File: src/rtl/rotate_right_seq.sv
// Iterative rotate-right unit: accepts an operand and amount, rotates one bit
// per clock, then holds the result until the consumer takes it.
module rotate_right_seq #(
  parameter int WIDTH = 16,
  parameter int SW    = 4
) (
  input  logic             clk,
  input  logic             rst_n,
  input  logic             in_valid,
  output logic             in_ready,
  input  logic [WIDTH-1:0] A,
  input  logic [SW-1:0]    s,
  output logic             out_valid,
  input  logic             out_ready,
  output logic [WIDTH-1:0] Out,
  output logic             busy
);

  typedef enum logic [1:0] {
    IDLE = 2'd0,
    BUSY = 2'd1,
    DONE = 2'd2
  } state_t;

  localparam logic [SW-1:0] CNT_ONE  = SW'(1);
  localparam logic [SW-1:0] CNT_ZERO = SW'(0);

  state_t           state_r;
  state_t           state_s;
  logic [WIDTH-1:0] data_r;
  logic [SW-1:0]    cnt_r;

  function automatic logic [WIDTH-1:0] ror1(input logic [WIDTH-1:0] d);
    return {d[0], d[WIDTH-1:1]};
  endfunction

  // State register; reset wins over any handshake at the same edge
  always_ff @(posedge clk) begin
    if (!rst_n) begin
      state_r <= IDLE;
    end else begin
      state_r <= state_s;
    end
  end

  // Operand capture and one-bit-per-cycle rotation
  always_ff @(posedge clk) begin
    if (!rst_n) begin
      data_r <= {WIDTH{1'b0}};
      cnt_r  <= CNT_ZERO;
    end else begin
      case (state_r)
        IDLE: begin
          if (in_valid) begin
            data_r <= A;
            cnt_r  <= s;
          end
        end
        BUSY: begin
          data_r <= ror1(data_r);
          cnt_r  <= cnt_r - CNT_ONE;
        end
        default: begin
          data_r <= data_r;
          cnt_r  <= cnt_r;
        end
      endcase
    end
  end

  // Next-state decode; a zero amount skips straight to DONE
  always_comb begin
    state_s = state_r;
    case (state_r)
      IDLE: begin
        if (in_valid) begin
          state_s = (s == CNT_ZERO) ? DONE : BUSY;
        end else begin
          state_s = IDLE;
        end
      end
      BUSY: begin
        if (cnt_r == CNT_ONE) begin
          state_s = DONE;
        end else begin
          state_s = BUSY;
        end
      end
      DONE: begin
        if (out_ready) begin
          state_s = IDLE;
        end else begin
          state_s = DONE;
        end
      end
      default: state_s = IDLE;
    endcase
  end

  // Handshake outputs decode from the state register only
  always_comb begin
    in_ready  = 1'b0;
    out_valid = 1'b0;
    busy      = 1'b0;
    case (state_r)
      IDLE:    in_ready  = 1'b1;
      BUSY:    busy      = 1'b1;
      DONE:    out_valid = 1'b1;
      default: in_ready  = 1'b0;
    endcase
  end

  assign Out = data_r;

endmodule

File: config.mk
export PLATFORM = ihp-sg13g2
export DESIGN_NAME = rotate_right_seq
export DESIGN_NICKNAME = d
export VERILOG_FILES = /design/src/rtl/rotate_right_seq.sv
export SDC_FILE = /design/constraint.sdc
export NUM_CORES = 1
export LEC_CHECK = 0
export ABC_AREA = 1
export BUFFER_PORTS_ARGS = -buffer_cell sg13g2_buf_2
export CAP_MARGIN = 20
export CORE_MARGIN = 17
export CORE_UTILIZATION = 40
export CTS_CLUSTER_SIZE = 4
export DETAILED_ROUTE_END_ITERATION = 8
export MAX_ROUTING_LAYER = Metal4
export REMOVE_ABC_BUFFERS = 1
export SYNTH_ARGS = -nofsm -noshare
export SYNTH_HDL_FRONTEND = slang
export SYNTH_SLANG_ARGS = --single-unit
File: constraint.sdc
create_clock -name clk -period 1.14 [get_ports clk]
set_input_delay 0.057 -clock clk [delete_from_list [all_inputs] [get_ports clk]]
set_output_delay 0.057 -clock clk [all_outputs]
set_load 0.01 [all_outputs]
File: ihp-sg13g2_excerpts/config.mk
# Some lines of ihp-sg13g2/config.mk
# The design's config.mk overrides what is set with ?=.
export DONT_USE_CELLS += \
sg13g2_lgcp_1 \
sg13g2_sighold \
sg13g2_slgcp_1 \
sg13g2_dfrbp_2
export CORE_MARGIN ?= 17.5
export PLACE_DENSITY ?= 0.65
export MIN_ROUTING_LAYER    ?= Metal2
export MAX_ROUTING_LAYER    ?= Metal5
File: ihp-sg13g2_excerpts/tech.lef
# Some lines of ihp-sg13g2/lef/sg13g2_tech.lef
LAYER Metal1
  TYPE ROUTING ;
  DIRECTION HORIZONTAL ;
  PITCH 0.42 ;
  WIDTH 0.16 ;
END Metal1
LAYER Metal2
  TYPE ROUTING ;
  DIRECTION VERTICAL ;
  PITCH 0.48 ;
  WIDTH 0.20 ;
END Metal2
LAYER Metal3
  TYPE ROUTING ;
  DIRECTION HORIZONTAL ;
  PITCH 0.42 ;
  WIDTH 0.20 ;
END Metal3
LAYER Metal4
  TYPE ROUTING ;
  DIRECTION VERTICAL ;
  PITCH 0.48 ;
  WIDTH 0.20 ;
END Metal4
LAYER Metal5
  TYPE ROUTING ;
  DIRECTION HORIZONTAL ;
  PITCH 0.42 ;
  WIDTH 0.20 ;
END Metal5
# Some lines of ihp-sg13g2/lef/sg13g2_stdcell.lef
SITE CoreSite
  CLASS CORE ;
  SIZE 0.48 BY 3.78 ;
END CoreSite
File: ihp-sg13g2_excerpts/setRC.tcl
# Some lines of ihp-sg13g2/setRC.tcl
# Resistance in kohm and capacitance in pF, per um of wire. Final timing uses extracted values instead.
set_layer_rc -layer Metal2 -resistance 2.53519E-03 -capacitance 1.69121E-04
set_layer_rc -layer Metal3 -resistance 1.54329E-03 -capacitance 1.82832E-04
set_layer_rc -layer Metal4 -resistance 6.31424E-04 -capacitance 1.66454E-04
set_layer_rc -layer Metal5 -resistance 6.84051E-04 -capacitance 8.57431E-05
set_wire_rc -signal -resistance 2.07259E-03 -capacitance 1.73072E-04
set_wire_rc -clock -resistance 2.48603E-03 -capacitance 1.44812E-04
File: ihp-sg13g2_excerpts/cells.lib
/* Excerpt of the cell library that the flow read, with its values unchanged. Cells: for some kinds
   of gate, the type with the most instances after synthesis (run 1). It also covers part of the
   worst setup path after synthesis (run 1). Some of that path's arcs have their delay table, with
   only the index points near the path's slews and loads. The other tables are samples, cut to their
   first index points. Everything else is left out. */
/* ihp-sg13g2/lib/sg13g2_stdcell_typ_1p20V_25C.lib */
library (sg13g2_stdcell_typ_1p20V_25C) {
  delay_model : table_lookup;
  capacitive_load_unit (1,pf);
  leakage_power_unit : "1pW";
  time_unit : "1ns";
  voltage_unit : "1V";
  nom_temperature : 25;
  nom_voltage : 1.2;
  operating_conditions (sg13g2_stdcell_typ_1p20V_25C) {
    process : 1;
    temperature : 25;
    voltage : 1.2;
  }
  lu_table_template (TIMING_DELAY_7x7ds1) {
    variable_1 : input_net_transition;
    variable_2 : total_output_net_capacitance;
  }
  power_lut_template (passive_POWER_7x1ds1) {
    variable_1 : input_transition_time;
  }
  cell (sg13g2_a21oi_1) {
    area : 9.072;
    cell_leakage_power : 114.477;
    pin (Y) {
      direction : "output";
      function : "!((A1*A2)+B1)";
      max_capacitance : 0.3;
    }
    pin (A1) {
      direction : "input";
      capacitance : 0.00301392;
      rise_capacitance : 0.00298592;
      fall_capacitance : 0.00304192;
    }
    pin (A2) {
      direction : "input";
      capacitance : 0.00304949;
      rise_capacitance : 0.00309582;
      fall_capacitance : 0.00300316;
    }
    pin (B1) {
      direction : "input";
      capacitance : 0.00287829;
      rise_capacitance : 0.0029488;
      fall_capacitance : 0.00280779;
    }
  }
  cell (sg13g2_buf_8) {
    area : 23.5872;
    pin (X) {
      direction : "output";
      function : "A";
      max_capacitance : 2.4;
      timing () {
        related_pin : "A";
        timing_sense : positive_unate;
        timing_type : combinational;
        cell_fall (TIMING_DELAY_7x7ds1) {
          index_1 ("0.0186, 0.0966, 0.174");
          index_2 ("0.001, 0.1872");
          values ( \
            "0.0630408, 0.128584", \
            "0.100198, 0.166951", \
            "0.124937, 0.193854" \
          );
        }
      }
    }
    pin (A) {
      direction : "input";
      capacitance : 0.00856578;
      rise_capacitance : 0.00870885;
      fall_capacitance : 0.00842272;
    }
  }
  cell (sg13g2_dfrbpq_1) {
    area : 48.9888;
    cell_leakage_power : 510.516;
    pin (Q) {
      direction : "output";
      function : "IQ";
      max_capacitance : 0.3;
      timing () {
        related_pin : "CLK";
        timing_sense : non_unate;
        timing_type : rising_edge;
        cell_rise (TIMING_DELAY_7x7ds1) {
          index_1 ("0.0186, 0.0966");
          index_2 ("0.001, 0.0234, 0.039");
          values ( \
            "0.156312, 0.221556, 0.264872", \
            "0.193883, 0.259702, 0.303134" \
          );
        }
      }
    }
    pin (CLK) {
      direction : "input";
      capacitance : 0.00276968;
      rise_capacitance : 0.00296935;
      fall_capacitance : 0.00253673;
      internal_power () {
        rise_power (passive_POWER_7x1ds1) {
          index_1 ("0.0186, 0.0966");
          values ( \
            "0.0110468, 0.0106605" \
          );
        }
      }
    }
    pin (D) {
      direction : "input";
      capacitance : 0.00141962;
      rise_capacitance : 0.00140953;
      fall_capacitance : 0.00142972;
    }
    pin (RESET_B) {
      direction : "input";
      capacitance : 0.00508666;
      rise_capacitance : 0.00509659;
      fall_capacitance : 0.00507838;
    }
    ff (IQ,IQN) {
      clear : "RESET_B'";
      clocked_on : "CLK";
      next_state : "D";
    }
  }
  cell (sg13g2_nand2b_1) {
    area : 9.072;
    cell_leakage_power : 128.618;
    pin (Y) {
      direction : "output";
      function : "!(!A_N*B)";
      max_capacitance : 0.3;
    }
    pin (A_N) {
      direction : "input";
      capacitance : 0.00224218;
      rise_capacitance : 0.0022721;
      fall_capacitance : 0.00221226;
    }
    pin (B) {
      direction : "input";
      capacitance : 0.00302537;
      rise_capacitance : 0.00314371;
      fall_capacitance : 0.00290704;
    }
  }
  cell (sg13g2_nand3_1) {
    area : 9.072;
    pin (Y) {
      direction : "output";
      function : "!(A*B*C)";
      max_capacitance : 0.3;
      timing () {
        related_pin : "A";
        timing_sense : negative_unate;
        timing_type : combinational;
        cell_fall (TIMING_DELAY_7x7ds1) {
          index_1 ("0.0186, 0.0966");
          index_2 ("0.001, 0.0234");
          values ( \
            "0.0439296, 0.180243", \
            "0.0694206, 0.217081" \
          );
        }
      }
    }
    pin (A) {
      direction : "input";
      capacitance : 0.00287977;
      rise_capacitance : 0.00291574;
      fall_capacitance : 0.0028438;
    }
    pin (B) {
      direction : "input";
      capacitance : 0.00300949;
      rise_capacitance : 0.00311491;
      fall_capacitance : 0.00290407;
    }
    pin (C) {
      direction : "input";
      capacitance : 0.00297917;
      rise_capacitance : 0.00310025;
      fall_capacitance : 0.00285809;
    }
  }
  cell (sg13g2_nor2_1) {
    area : 7.2576;
    cell_leakage_power : 82.9235;
    pin (Y) {
      direction : "output";
      function : "!(A+B)";
      max_capacitance : 0.3;
    }
    pin (A) {
      direction : "input";
      capacitance : 0.00304068;
      rise_capacitance : 0.00301218;
      fall_capacitance : 0.00306918;
    }
    pin (B) {
      direction : "input";
      capacitance : 0.00291906;
      rise_capacitance : 0.00299277;
      fall_capacitance : 0.00284534;
    }
  }
  cell (sg13g2_nor2_2) {
    area : 10.8864;
    pin (Y) {
      direction : "output";
      function : "!(A+B)";
      max_capacitance : 0.3;
      timing () {
        related_pin : "B";
        timing_sense : negative_unate;
        timing_type : combinational;
        cell_rise (TIMING_DELAY_7x7ds1) {
          index_1 ("0.0186, 0.0966");
          index_2 ("0.039, 0.0648");
          values ( \
            "0.144975, 0.219761", \
            "0.179925, 0.255235" \
          );
        }
      }
    }
    pin (A) {
      direction : "input";
      capacitance : 0.00580332;
      rise_capacitance : 0.0057576;
      fall_capacitance : 0.00584904;
    }
    pin (B) {
      direction : "input";
      capacitance : 0.00560432;
      rise_capacitance : 0.00575112;
      fall_capacitance : 0.00545751;
    }
  }
  cell (sg13g2_o21ai_1) {
    area : 9.072;
    cell_leakage_power : 126.64;
    pin (Y) {
      direction : "output";
      function : "!((A1+A2)*B1)";
      max_capacitance : 0.3;
    }
    pin (A1) {
      direction : "input";
      capacitance : 0.00337155;
      rise_capacitance : 0.00346418;
      fall_capacitance : 0.00327892;
    }
    pin (A2) {
      direction : "input";
      capacitance : 0.0033406;
      rise_capacitance : 0.00352754;
      fall_capacitance : 0.00315366;
    }
    pin (B1) {
      direction : "input";
      capacitance : 0.00320963;
      rise_capacitance : 0.00329962;
      fall_capacitance : 0.00311964;
    }
  }
}
* Yosys cells after proc, flatten, opt, wreduce, memory -nomap -nowiden *
Cells that the tools add are included.

storage, ports and cells
  register bits after elaboration = 22

operators by class
  add/sub/neg operators = 1
  equality and inequality tests = 4
  multiplexer cells = 12
  reduce and logical (&&, ||, !) cells = 4

operators by type and width
  operator               number
  $pmux W16 S2           1
  $mux W16               1
  $mux W2                4
  $pmux W4 S2            1
  $pmux W2 S3            1
  $eq A4 B1 Y1 const B   1
  $logic_not A4 Y1       1
  $mux W4                1
  $sub A4 B1 Y4 const B  1
  $mux W1                3
  $eq A2 B1 Y1 const B   1
  $eq A2 B2 Y1 const B   1
  $logic_not A2 Y1       1
  $ne A2 B2 Y1 const B   1
  $reduce_and A2 Y1      1
  $reduce_bool A2 Y1     1

* Logic depth before layout (Yosys ltp) *
Gate-level depths: netlist (run 1).

  depth after elaboration = 4
  gate-level depth with buffers = 7

* Worst setup path before layout (run 1) *
Ideal clock, no wire load.

  path kind = reg-to-reg
  from = register state_r[0]
  to = register data_r[0], in the netlist Out[0]
  setup time = 126 ps
  arrival = 722 ps
  data required time = 1014 ps
  setup slack = 293 ps
  cell stages (with the launch flop) = 8
  path buffers = 1
  clock period less this slack = 847 ps
  cell sequence = dfrbpq_1 > inv_4 > nor2_2 > inv_4 > buf_8 > nand2b_2 > nand3_1 > a21oi_1

on the way
  cells in the longest elaborated chain, start to end = 3

RTL lines
  element                                                              RTL line  source
  start, declared                                                      28        state_t state_r;
  start signal, assigned                                               42        state_r <= state_s;
  $eq A2 B1 Y1 or $logic_not A2 Y1 (tied branches)                     52        case (state_r)
  $reduce_bool A2 Y1 (no source line) or $ne A2 B2 Y1 (tied branches)  --
  $reduce_and A2 Y1 (no source line)                                   --
  end signal, assigned                                                 49        data_r <= {WIDTH{1'b0}};
  end signal, assigned                                                 60        data_r <= ror1(data_r);
  end signal, assigned                                                 64        data_r <= data_r;
  end, declared                                                        30        logic [WIDTH-1:0] data_r;

Parallel ways exist; a longest one is shown, timed or not.
A chain may end at the register's enable or synchronous reset.

* Worst setup path in the final report (run 1) *
  from = register state_r[0]
  to = output port busy

on the way
  cells in the longest elaborated chain, start to end = 2

RTL lines
  element        RTL line  source
  $eq A2 B1 Y1   105       case (state_r)
  $mux W1        105
  end, declared  16        output logic busy

Every way passes these cells.

* Use of the excerpt's cells after synthesis (run 1) *
cells by type
  cell type         number  total area (um2)
  dfrbpq_1          22      1077.8
  a21oi_1           20      181.4
  o21ai_1           20      181.4
  nand2b_1          18      163.3
  nor2_1            12      87.1
  nand3_1           8       72.6
  buf_8             4       94.3
  nor2_2            1       10.9
  other types (15)  43      371.8
  total             148     2240.6

* Worst setup path after synthesis (run 1), arc by arc *
Ideal clock, no wire load.

launch
  path kind = reg-to-reg
  clock arrival at the launching flip-flop = 0.0000 ns

arc by arc
  cell type  arc       edge in and out  input slew (ns)  load (pF)  cell delay (ns)  output arrival (ns)
  dfrbpq_1   CLK -> Q  rise -> rise     0.0000           0.0262     0.2201           0.2201
  inv_4      A -> Y    rise -> fall     0.1141           0.0145     0.0471           0.2672
  nor2_2     B -> Y    fall -> rise     0.0327           0.0414     0.1584           0.4256
  inv_4      A -> Y    rise -> fall     0.1871           0.0200     0.0645           0.4901
  buf_8      A -> X    fall -> fall     0.0474           0.0318     0.0877           0.5778
  nand2b_2   B -> Y    fall -> rise     0.0284           0.0029     0.0254           0.6032
  nand3_1    A -> Y    rise -> fall     0.0237           0.0030     0.0581           0.6613
  a21oi_1    A1 -> Y   fall -> rise     0.0520           0.0014     0.0604           0.7217

end of the path
  arrival = 0.7217 ns
  data required time = 1.0142 ns
  setup slack = 0.2926 ns

==> results of run 1 <==
==> cell families (layout without fill, tap and decap cells) <==
group                     after synthesis  in the layout  synth area share, %
and+or+nand+nor                        63             63                 23.9
buffers and inverters                  16             73                 8.26
DFF                                    22             22                 48.1
AOI/OAI and AO/OA                      45             45                 18.8
xor gates and xnor gates                1              1                0.648
other                                   1             22                0.324
==> power by group through the flow <==
| stage | logic (µW) | clock network (µW) | registers, µW |
|---|---|---|---|
| detailed placement | 341 | 0 | 1210 |
| floorplan | 183 | 0 | 1210 |
| global placement | 336 | 0 | 1200 |
| global route | 385 | 383 | 1200 |
| CTS | 343 | 353 | 1190 |
| finish | 340 | 346 | 1190 |
==> metrics by stage <==
stage | util (%) | instances | power [µW] | hold slack, ns | area [µm²]
finish | 53.2 | 226 | 1880 | 0.0509 | 2840
global route | 53.2 | 226 | 1970 | 0.0474 | 2840
CTS | 53.2 | 226 | 1890 | 0.0441 | 2840
detailed placement | 51.6 | 219 | 1550 | 0.252 | 2760
global placement | 51.6 | 219 | 1540 | 0.243 | 2760
floorplan | - | 163 | 1390 | 0.144 | 2280
==> worst max-delay path, cell delays in order (launching register included) <==
cell      delay [ns]
dfrbpq_1        0.25
inv_4           0.05
nor2_2          0.09
buf_1           0.17
buf_1           0.12
buf_2           0.09
==> metal layers <==
layer   vias up  track usage [%]
Metal5        -                -
Metal4        0                0
Metal3        6             9.40
Metal2      481             15.3
Metal1      645                -
==> state kept, by name (all words and copies together) (netlist names) <==
register  flops
cnt_r         4
Out          16
state_r       2
==> synth_stat cells <==
master and instances:
a21oi_1 20, a21oi_2 1, a22oi_1 4, buf_2 1, buf_4 1, buf_8 4
dfrbpq_1 22, inv_1 7, inv_2 1, inv_4 2, nand2_1 17, nand2b_1 18
nand2b_2 1, nand3_1 8, nand4_1 1, nor2_1 12, nor2_2 1, nor2b_1 3
nor3_1 1, nor3_2 1, o21ai_1 20, tiehi 1, xnor2_1 1
==> worst max-delay path by stage <==
stage,from,depth (start not counted),endpoint,slack (ns)
floorplan,state_r[0]$_SDFF_PN0_,6,Out[11]$_SDFFE_PN0P_,0.19
global placement,state_r[0]$_SDFF_PN0_,5,Out[2]$_SDFFE_PN0P_,0.22
detailed placement,state_r[0]$_SDFF_PN0_,6,state_r[1]$_SDFF_PN0_,0.18
CTS,state_r[0]$_SDFF_PN0_,5,busy,0.10
global route,state_r[0]$_SDFF_PN0_,5,busy,0.006
finish,state_r[0]$_SDFF_PN0_,5,busy,0.12
==> area by class of cell <==
cell class | instances | area share, %
clock inverters | 2 | 0.383
inverters | 10 | 2.36
tie cells | 22 | 5.62
clock buffers | 5 | 2.55
flip-flops and latches | 22 | 37.9
repair buffers | 56 | 17.0
multi-input cells | 109 | 34.2
==> qor.csv, run 1 <==
stage;metric;value;unit
clock_tree;clkLatencyLatePin;0.19;ns
setup_path;cp_data_arrival_time;0.97;ns
clock_tree;clock_sinks;22;
timing;tightestPinTransition;0.191;ns
timing;min_period_over_period;89.8;%
final_layout;multi_input_area;971;µm²
yosys;synth_area;2240;µm²
drt;via_per_inst;5.01;
setup_path;cp-start-kind;flip-flop;
floorplan;die_y;109;µm
drt;dr.pass1.iters;4;
setup_path;r2r_end;cnt_r[3]$_SDFFE_PN0P_;
setup_path;reg2reg_slack;0.17;ns
clock_tree;htree_levels;2;
hold_path;hold_path_startpoint;rst_n;
timing;final.setup.tns;0;ns
timing;setup_viol;0;
hold_path;min_path_type;in2reg;
floorplan;coreArea;5340;µm²
global_route;antenna_found_initial;0;
placement;portBuffers;42;
yosys;seq_area_frac_synth;48.1;%
power_and_ir_drop;switching_share;22.0;%
setup_path;rr_worst_depth;7;
placement;place.gp.congestion;0.643;
setup_path;crit_required;1.08;ns
drt;drt-initial-drc-count;69;
yosys;yosys_warnings;1;
timing;rsz0062_at_grt;no;
final_layout;final_common_cell;buf_2;
final_layout;final_cell_mix;buf_2 (42), dfrbpq_1 (22), tiehi (22);
setup_path;r2r_start;state_r[0]$_SDFF_PN0_;
global_route;grt_pass1_wl;7840;µm
floorplan;die_w;109;µm
power_and_ir_drop;power_frac_clock;18.4;%
drt;dr_wl_metal3;2080;µm
timing;finalClockSkew;0.00463;ns
floorplan;taps;0;
floorplan;initial_core_util;41.9;%
power_and_ir_drop;p_per_area;661;nW/µm²
power_and_ir_drop;p_int;1470;µW
drt;wl;4700;µm
final_layout;drive_above_1_share;23.9;%
setup_path;end_kind;primary output;
final_layout;syn2layout_area_growth;26.8;%
drt;detail_route.wl_per_cell;20.8;µm
job;cap_violations;0;
drt;final_antenna_net_count;0;
drt;route.detailed.drc;0;
power_and_ir_drop;p_leak;0.163;µW
power_and_ir_drop;power_frac_comb;18.1;%
setup_path;crit_type;reg2out;
clock_tree;ctsHoldBuffers;0;
hold_path;hold_end;Out[8]$_SDFFE_PN0P_;
final_layout;nets;250;
clock_tree;cts_buffers;5;
global_route;grt_usage;8.37;%
final_layout;final-seq-area;1080;µm²
floorplan;io_pins;43;
drt;drt-metal2-wl;2580;µm
floorplan;dieArea;11800;µm²
hold_path;hold_depth;3;
power_and_ir_drop;p_switching;413;µW
power_and_ir_drop;vdd_drop_max;0.00857;V
clock_tree;path_clk_slew;0.05;ns
timing;slew_headroom;92.4;%
clock_tree;cts_resized;0;
yosys;syn_inst;148;
timing;final_max_slew_viol_count;0;
drt;num_vias;1132;
yosys;synth_area_leaders;dfrbpq_1 (48%), a21oi_1 (8.1%), o21ai_1 (8.1%), nand2b_1 (7.3%), nand2_1 (5.5%);
timing;worst_slack;0.117;ns
timing;hold_viol_final;0;
clock_tree;cts_tree;done;
timing;fin_crit;1.02;ns
clock_tree;ctsLongestPathBuffers;2;
yosys;synth.distinct_cells;23;
clock_tree;cts_root_buffer;buf_4;
clock_tree;cts_post_setup_buffers_inserted;0;
placement;dpl.hpwl;3750;µm
run_status;status;complete, no violations;
yosys;yosysTopAreaCell;dfrbpq_1;
drt;wl_metal4;40;µm
timing;max_freq;0.977;GHz
global_route;grt_start_max_net_pins;9;
final_layout;antenna_cells;0;
drt;routed.top_layer;Metal4;
timing;drv_fanout;0;
final_layout;nFillCells;343;
global_route;grt_pass1_vias;1256;
floorplan;num_rows;19;
yosys;yosys.area.top_type_share;48.1;%
placement;dp_slack;0.180;ns
yosys;postSynthAreaPerCell;15.1;µm²
yosys;ys_seq_elements;22;
setup_path;cp_max_fo;8;
global_route;grt_overflow;0;
power_and_ir_drop;seqPwrFrac;63.5;%
Power figures use the tool's default switching activity.
==> inputs of run 2 (changes only) <==
CELL_PAD_IN_SITES_DETAIL_PLACEMENT = 0   (was default)
CELL_PAD_IN_SITES_GLOBAL_PLACEMENT = 2   (was default)
CORE_UTILIZATION = 32   (was 40)
PLACE_DENSITY_LB_ADDON = 0.1   (was default)
==> run 2 against run 1 <==
Via count is 5.3% higher. Sequential power is essentially flat. Utilization is 9.7 points lower. Critical path depth increased by 2.
==> qor.csv, run 2 (same netlist as run 1, synthesis figures left out) <==
stage;metric;value;unit;change
final_layout;post-route-util;43.5;%;-9.7 points
timing;rsz0062_at_grt;no;;
drt;drt-metal2-wl;2450;µm;-4.8%
clock_tree;clock_sinks;22;;unchanged
placement;place_inst;220;;+0.46%
hold_path;hold_end;Out[2]$_SDFFE_PN0P_;;
clock_tree;cts_resized;0;;unchanged
final_layout;final_cell_mix;buf_2 (43), dfrbpq_1 (22), tiehi (22);;
global_route;antenna_found_initial;0;;unchanged
drt;wl_metal4;41;µm;+2.5%
clock_tree;clkLatencyLatePin;0.19;ns;about the same
final_layout;final-seq-area;1080;µm²;unchanged
timing;min_period_over_period;87.7;%;-2.1 points
setup_path;r2r_start;state_r[0]$_SDFF_PN0_;;
floorplan;die_w;118;µm;+8.1%
drt;num_vias;1192;;+5.3%
timing;final.setup.tns;0;ns;unchanged
timing;fin_crit;0.999;ns;-0.0238 ns
timing;slew_headroom;91.9;%;-0.47 points
setup_path;cp-start-kind;flip-flop;;
timing;tightestPinTransition;0.203;ns;+0.0118 ns
power_and_ir_drop;p_per_area;657;nW/µm²;-0.53%
final_layout;multi_input_area;971;µm²;unchanged
global_route;grt_usage;7.19;%;-1.2 points
drt;dr_wl_metal3;2400;µm;+16%
floorplan;initial_core_util;34.0;%;-7.9 points
floorplan;num_rows;21;;+2
setup_path;cpPeakStageDelay;0.25;ns;about the same
setup_path;crit_type;reg2reg;;
timing;hold_viol_final;0;;unchanged
floorplan;taps;0;;unchanged
run_status;status;complete, no violations;;
placement;place.gp.congestion;0.604;;-6.1%
setup_path;cp-startpoint;state_r[0]$_SDFF_PN0_;;
global_route;grt_pass1_vias;1324;;+5.4%
setup_path;end_kind;flip-flop;;
final_layout;nets;251;;+0.40%
floorplan;io_pins;43;;unchanged
power_and_ir_drop;p_leak;0.240;µW;+48%
global_route;grt_pass1_wl;7780;µm;-0.82%
clock_tree;cts_buffers;5;;unchanged
timing;worst_slack;0.141;ns;+0.0238 ns
setup_path;cp_data_arrival_time;1.07;ns;+0.10 ns
drt;detail_route.wl_per_cell;21.6;µm;+3.8%
floorplan;dieArea;13800;µm²;+17%
clock_tree;ctsLongestPathBuffers;2;;unchanged
drt;dr.pass1.iters;4;;unchanged
timing;final_max_slew_viol_count;0;;unchanged
clock_tree;cts_root_buffer;buf_4;;
timing;fin_hold_ws;0.0655;ns;+0.0146 ns
drt;via_per_inst;5.25;;+4.8%
final_layout;antenna_cells;0;;unchanged
hold_path;hold_path_startpoint;rst_n;;
final_layout;nFillCells;442;;+29%
setup_path;cp_max_fo;8;;unchanged
setup_path;crit_buf_inv;3;;-1
placement;dp_slack;0.144;ns;-0.0363 ns
setup_path;worstPathCellList;inv_4, nor2_2, buf_2, buf_1, nand2b_1, nand3_1, a21oi_1;;
placement;portBuffers;42;;unchanged
global_route;grt_start_max_net_pins;9;;unchanged
drt;routed.top_layer;Metal4;;
power_and_ir_drop;vdd_drop_max;0.00417;V;-51%
clock_tree;cts_tree;done;;
setup_path;critPathTopFamily;buffers and inverters;;
hold_path;hold_depth;3;;unchanged
floorplan;coreArea;6590;µm²;+23%
timing;setup_viol;0;;unchanged
setup_path;reg2reg_slack;0.14;ns;-0.03 ns
final_layout;finalNonFillerCells;227;;+0.44%
clock_tree;ctsHoldBuffers;0;;unchanged
timing;max_freq;1.00;GHz;+2.4%
setup_path;rr_worst_depth;7;;unchanged
hold_path;min_path_type;in2reg;;
final_layout;final_common_cell;buf_2;;
drt;route.detailed.drc;0;;unchanged
clock_tree;htree_levels;2;;unchanged
job;cap_violations;0;;unchanged
global_route;grt_overflow;0;;unchanged
final_layout;largest_reg_flops;16;;unchanged
drt;drt-initial-drc-count;57;;-17%
clock_tree;cts_post_setup_buffers_inserted;0;;unchanged
drt;wl;4900;µm;+4.2%
drt;final_antenna_net_count;0;;unchanged
setup_path;crit_required;1.21;ns;+0.13 ns
final_layout;syn2layout_area_growth;27.9;%;
final_layout;drive_above_1_share;24.7;%;+0.78 points
setup_path;r2r_end;Out[13]$_SDFFE_PN0P_;;
placement;dpl.hpwl;3920;µm;+4.6%
clock_tree;path_clk_slew;0.04;ns;about the same
floorplan;die_y;118;µm;+8.1%
timing;drv_fanout;0;;unchanged
timing;finalClockSkew;0.00452;ns;-0.000114 ns
setup_path;critical_path.slowest_cell;dfrbpq_1;;
-- run 2: changes by cell type in the layout (fill, tap and decap cells not counted) --
cell   delta
buf_2     +1
buf_1     -1
buf_8     +1
-- run 2: worst register-to-register path: stages (launching register included) --
cell and delay [ns]:
dfrbpq_1 0.25, inv_4 0.05, nor2_2 0.15, buf_2 0.17, buf_1 0.10, nand2b_1 0.06, nand3_1 0.05, a21oi_1 0.05
-- run 2: how the worst max path moves through the flow --
stage / slack, ns / cells after the start / endpoint
after global routing: 0.05 / 7 / Out[12]$_SDFFE_PN0P_
after detailed placement: 0.14 / 4 / Out[6]$_SDFFE_PN0P_
after CTS: 0.13 / 7 / Out[12]$_SDFFE_PN0P_
final: 0.14 / 7 / Out[13]$_SDFFE_PN0P_
after floorplan: 0.19 / 6 / Out[11]$_SDFFE_PN0P_
after global placement: 0.15 / 4 / Out[1]$_SDFFE_PN0P_
-- run 2: routing by layer --
metal	up-vias	GRT usage, %
Metal5	-	-
Metal4	0	0
Metal3	8	9.11
Metal1	649	-
Metal2	535	11.8
-- run 2: power by group --
| group | switching (µW) | total [µW] | internal, µW |
|---|---|---|---|
| combinational | 196 | 355 | 159 |
| sequential | 42.9 | 1190 | 1150 |
| clock | 171 | 338 | 167 |
| total | 411 | 1880 | 1470 |
-- run 2: through the flow --
step           power [µW]  cell area (µm²)
4_1_cts              1900             2870
3_3_place_gp         1560             2780
5_1_grt              1990             2870
3_5_place_dp         1560             2780
2_1_floorplan        1390             2280
6_report             1880             2870
-- run 2: layout make-up --
cell class | instances | area share, %
flip-flops and latches | 22 | 37.6
multi-input cells | 109 | 33.9
tie cells | 22 | 5.57
clock buffers | 5 | 2.53
repair buffers | 57 | 17.7
clock inverters | 2 | 0.380
inverters | 10 | 2.34
==> inputs of run 3 (changes only) <==
SETUP_SLACK_MARGIN = 0.5   (was default)
==> run 3 against run 2 <==
Maximum frequency up 15%. Combinational power is 33% higher. Wire length grew 6.2%. Total power grew 6.4%. Clock skew shrank 0.0029 ns. Final area grew 11%. Clock-buffer cell count unchanged. Flip-flop and latch count unchanged. Die area unchanged. First-iteration DRC count rose by 53%. Final cell count increased by 6.6%. Clock power grew 1%. Critical endpoint is now cnt_r[3]$_SDFFE_PN0P_.
==> qor.csv, run 3 (same netlist as run 1, synthesis figures left out) <==
stage;metric;value;unit;change
floorplan;io_pins;43;;unchanged
floorplan;coreArea;6590;µm²;unchanged
drt;drt-initial-drc-count;87;;+53%
floorplan;dieArea;13800;µm²;unchanged
drt;dr_wl_metal3;2480;µm;+3.0%
setup_path;cp_max_fo;4;;-4
global_route;grt_usage;7.47;%;+0.28 points
setup_path;crit_required;1.22;ns;about the same
power_and_ir_drop;p_leak;0.227;µW;-5.6%
clock_tree;ctsHoldBuffers;0;;unchanged
timing;hold_viol_final;0;;unchanged
final_layout;nFillCells;430;;-2.7%
final_layout;syn2layout_area_growth;41.8;%;
drt;drt-metal2-wl;2680;µm;+9.3%
timing;finalClockSkew;0.00163;ns;-0.00289 ns
final_layout;finalNonFillerCells;242;;+6.6%
global_route;grt_start_max_net_pins;9;;unchanged
setup_path;reg2reg_slack;0.27;ns;+0.13 ns
global_route;grt_pass1_vias;1342;;+1.4%
job;cap_violations;0;;unchanged
floorplan;die_y;118;µm;unchanged
placement;place.gp.congestion;0.604;;unchanged
hold_path;hold_end;Out[2]$_SDFFE_PN0P_;;
final_layout;nets;266;;+6.0%
final_layout;drive_above_1_share;34.3;%;+9.6 points
clock_tree;clock_sinks;22;;unchanged
setup_path;rr_worst_depth;7;;unchanged
clock_tree;cts_root_buffer;buf_4;;
setup_path;cp_data_arrival_time;0.95;ns;-0.12 ns
hold_path;hold_depth;3;;unchanged
timing;min_period_over_period;76.5;%;-11 points
floorplan;num_rows;21;;unchanged
floorplan;initial_core_util;34.0;%;unchanged
final_layout;final_common_cell;buf_2;;
placement;portBuffers;42;;unchanged
timing;fin_crit;0.872;ns;-0.128 ns
timing;slew_headroom;92.9;%;+0.96 points
timing;tightestPinTransition;0.179;ns;-0.0241 ns
global_route;grt_overflow;0;;unchanged
power_and_ir_drop;vdd_drop_max;0.00406;V;-2.5%
final_layout;final_area;3180;µm²;+11%
timing;rsz0062_at_grt;yes;;
placement;dpl.hpwl;3920;µm;unchanged
clock_tree;path_clk_slew;0.04;ns;about the same
drt;num_vias;1252;;+5.0%
drt;route.detailed.drc;0;;unchanged
final_layout;antenna_cells;0;;unchanged
placement;place_inst;220;;unchanged
run_status;status;complete, no violations;;
global_route;grt_pass1_wl;8070;µm;+3.8%
timing;max_freq;1.15;GHz;+15%
placement;placed_cell_area;2780;µm²;unchanged
drt;wl_metal4;44;µm;+7.3%
timing;final.setup.tns;0;ns;unchanged
clock_tree;clkLatencyLatePin;0.19;ns;about the same
hold_path;min_path_type;in2reg;;
drt;via_per_inst;5.17;;-1.5%
setup_path;r2r_start;state_r[0]$_SDFF_PN0_;;
setup_path;end_kind;flip-flop;;
drt;detail_route.wl_per_cell;21.5;µm;-0.41%
clock_tree;htree_levels;2;;unchanged
timing;final_max_slew_viol_count;0;;unchanged
hold_path;hold_path_startpoint;rst_n;;
clock_tree;ctsLongestPathBuffers;2;;unchanged
clock_tree;cts_buffers;5;;unchanged
final_layout;final_cell_mix;buf_2 (50), tiehi (22), dfrbpq_1 (20), o21ai_1 (20), a21oi_1 (19);;
global_route;antenna_found_initial;0;;unchanged
setup_path;r2r_end;cnt_r[3]$_SDFFE_PN0P_;;
timing;drv_fanout;0;;unchanged
drt;final_antenna_net_count;0;;unchanged
power_and_ir_drop;p_per_area;632;nW/µm²;-3.9%
clock_tree;cts_tree;done;;
drt;wl;5200;µm;+6.2%
timing;setup_viol;0;;unchanged
setup_path;crit_type;reg2reg;;
floorplan;die_w;118;µm;unchanged
floorplan;taps;0;;unchanged
drt;dr.pass1.iters;4;;unchanged
setup_path;cp-start-kind;flip-flop;;
final_layout;largest_reg_flops;16;;unchanged
==> run 3: area by class of cell <==
class	instances	area [µm²]	area share [%]
multi-input cells	109	1010	31.6
clock inverters	2	10.9	0.343
repair buffers	72	777	24.4
inverters	10	70.8	2.23
flip-flops and latches	22	1080	34.0
clock buffers	5	72.6	2.28
tie cells	22	160	5.03
==> run 3: how the worst max path moves through the flow <==
stage,from,end,depth (start not counted),slack [ns]
floorplan,state_r[0]$_SDFF_PN0_,Out[11]$_SDFFE_PN0P_,6,0.19
global placement,state_r[1]$_SDFF_PN0_,Out[1]$_SDFFE_PN0P_,4,0.15
detailed placement,state_r[1]$_SDFF_PN0_,Out[6]$_SDFFE_PN0P_,4,0.14
CTS,state_r[0]$_SDFF_PN0_,Out[9]$_SDFFE_PN0P_,6,0.27
global route,state_r[0]$_SDFF_PN0_,cnt_r[3]$_SDFFE_PN0P_,7,0.19
finish,state_r[0]$_SDFF_PN0_,cnt_r[3]$_SDFFE_PN0P_,7,0.27
==> run 3: worst max-delay path: stages (launching register included) <==
cell,delay (ns)
dfrbpq_2,0.21
inv_4,0.04
nor2_2,0.13
buf_2,0.14
nand3_1,0.08
nand2_1,0.04
nor2b_1,0.09
nor2b_1,0.03
==> run 3: power by group <==
| part | total (µW) | switching [µW] | internal [µW] |
|---|---|---|---|
| clock network | 342 | 175 | 167 |
| registers | 1190 | 43.3 | 1150 |
| logic | 471 | 227 | 245 |
==> run 3: timing repair <==
item / CTS / global route
endpoints found under the setup margin: 25 / 25
pin swaps: 13 / 9
gates resized for setup: 34 / 5
setup buffers: 9 / 6
==> run 3: metal layers <==
layer	global-route usage [%]	part of all wire, %	up-vias
Metal1	-	-	684
Metal2	12.7	52	560
Metal3	9.19	48	8
Metal4	0	0.85	0
Metal5	-	0	-
==> run 3: per-stage QoR <==
step	util [%]	hold slack, ns	total power, µW	setup WS, ns
after floorplan	-	0.144	1390	0.192
after global placement	42.2	0.268	1560	0.153
after detailed placement	42.2	0.269	1560	0.144
after CTS	47.0	0.0613	1990	0.274
after global routing	48.2	0.0624	2110	0.188
final	48.2	0.0664	2010	0.268
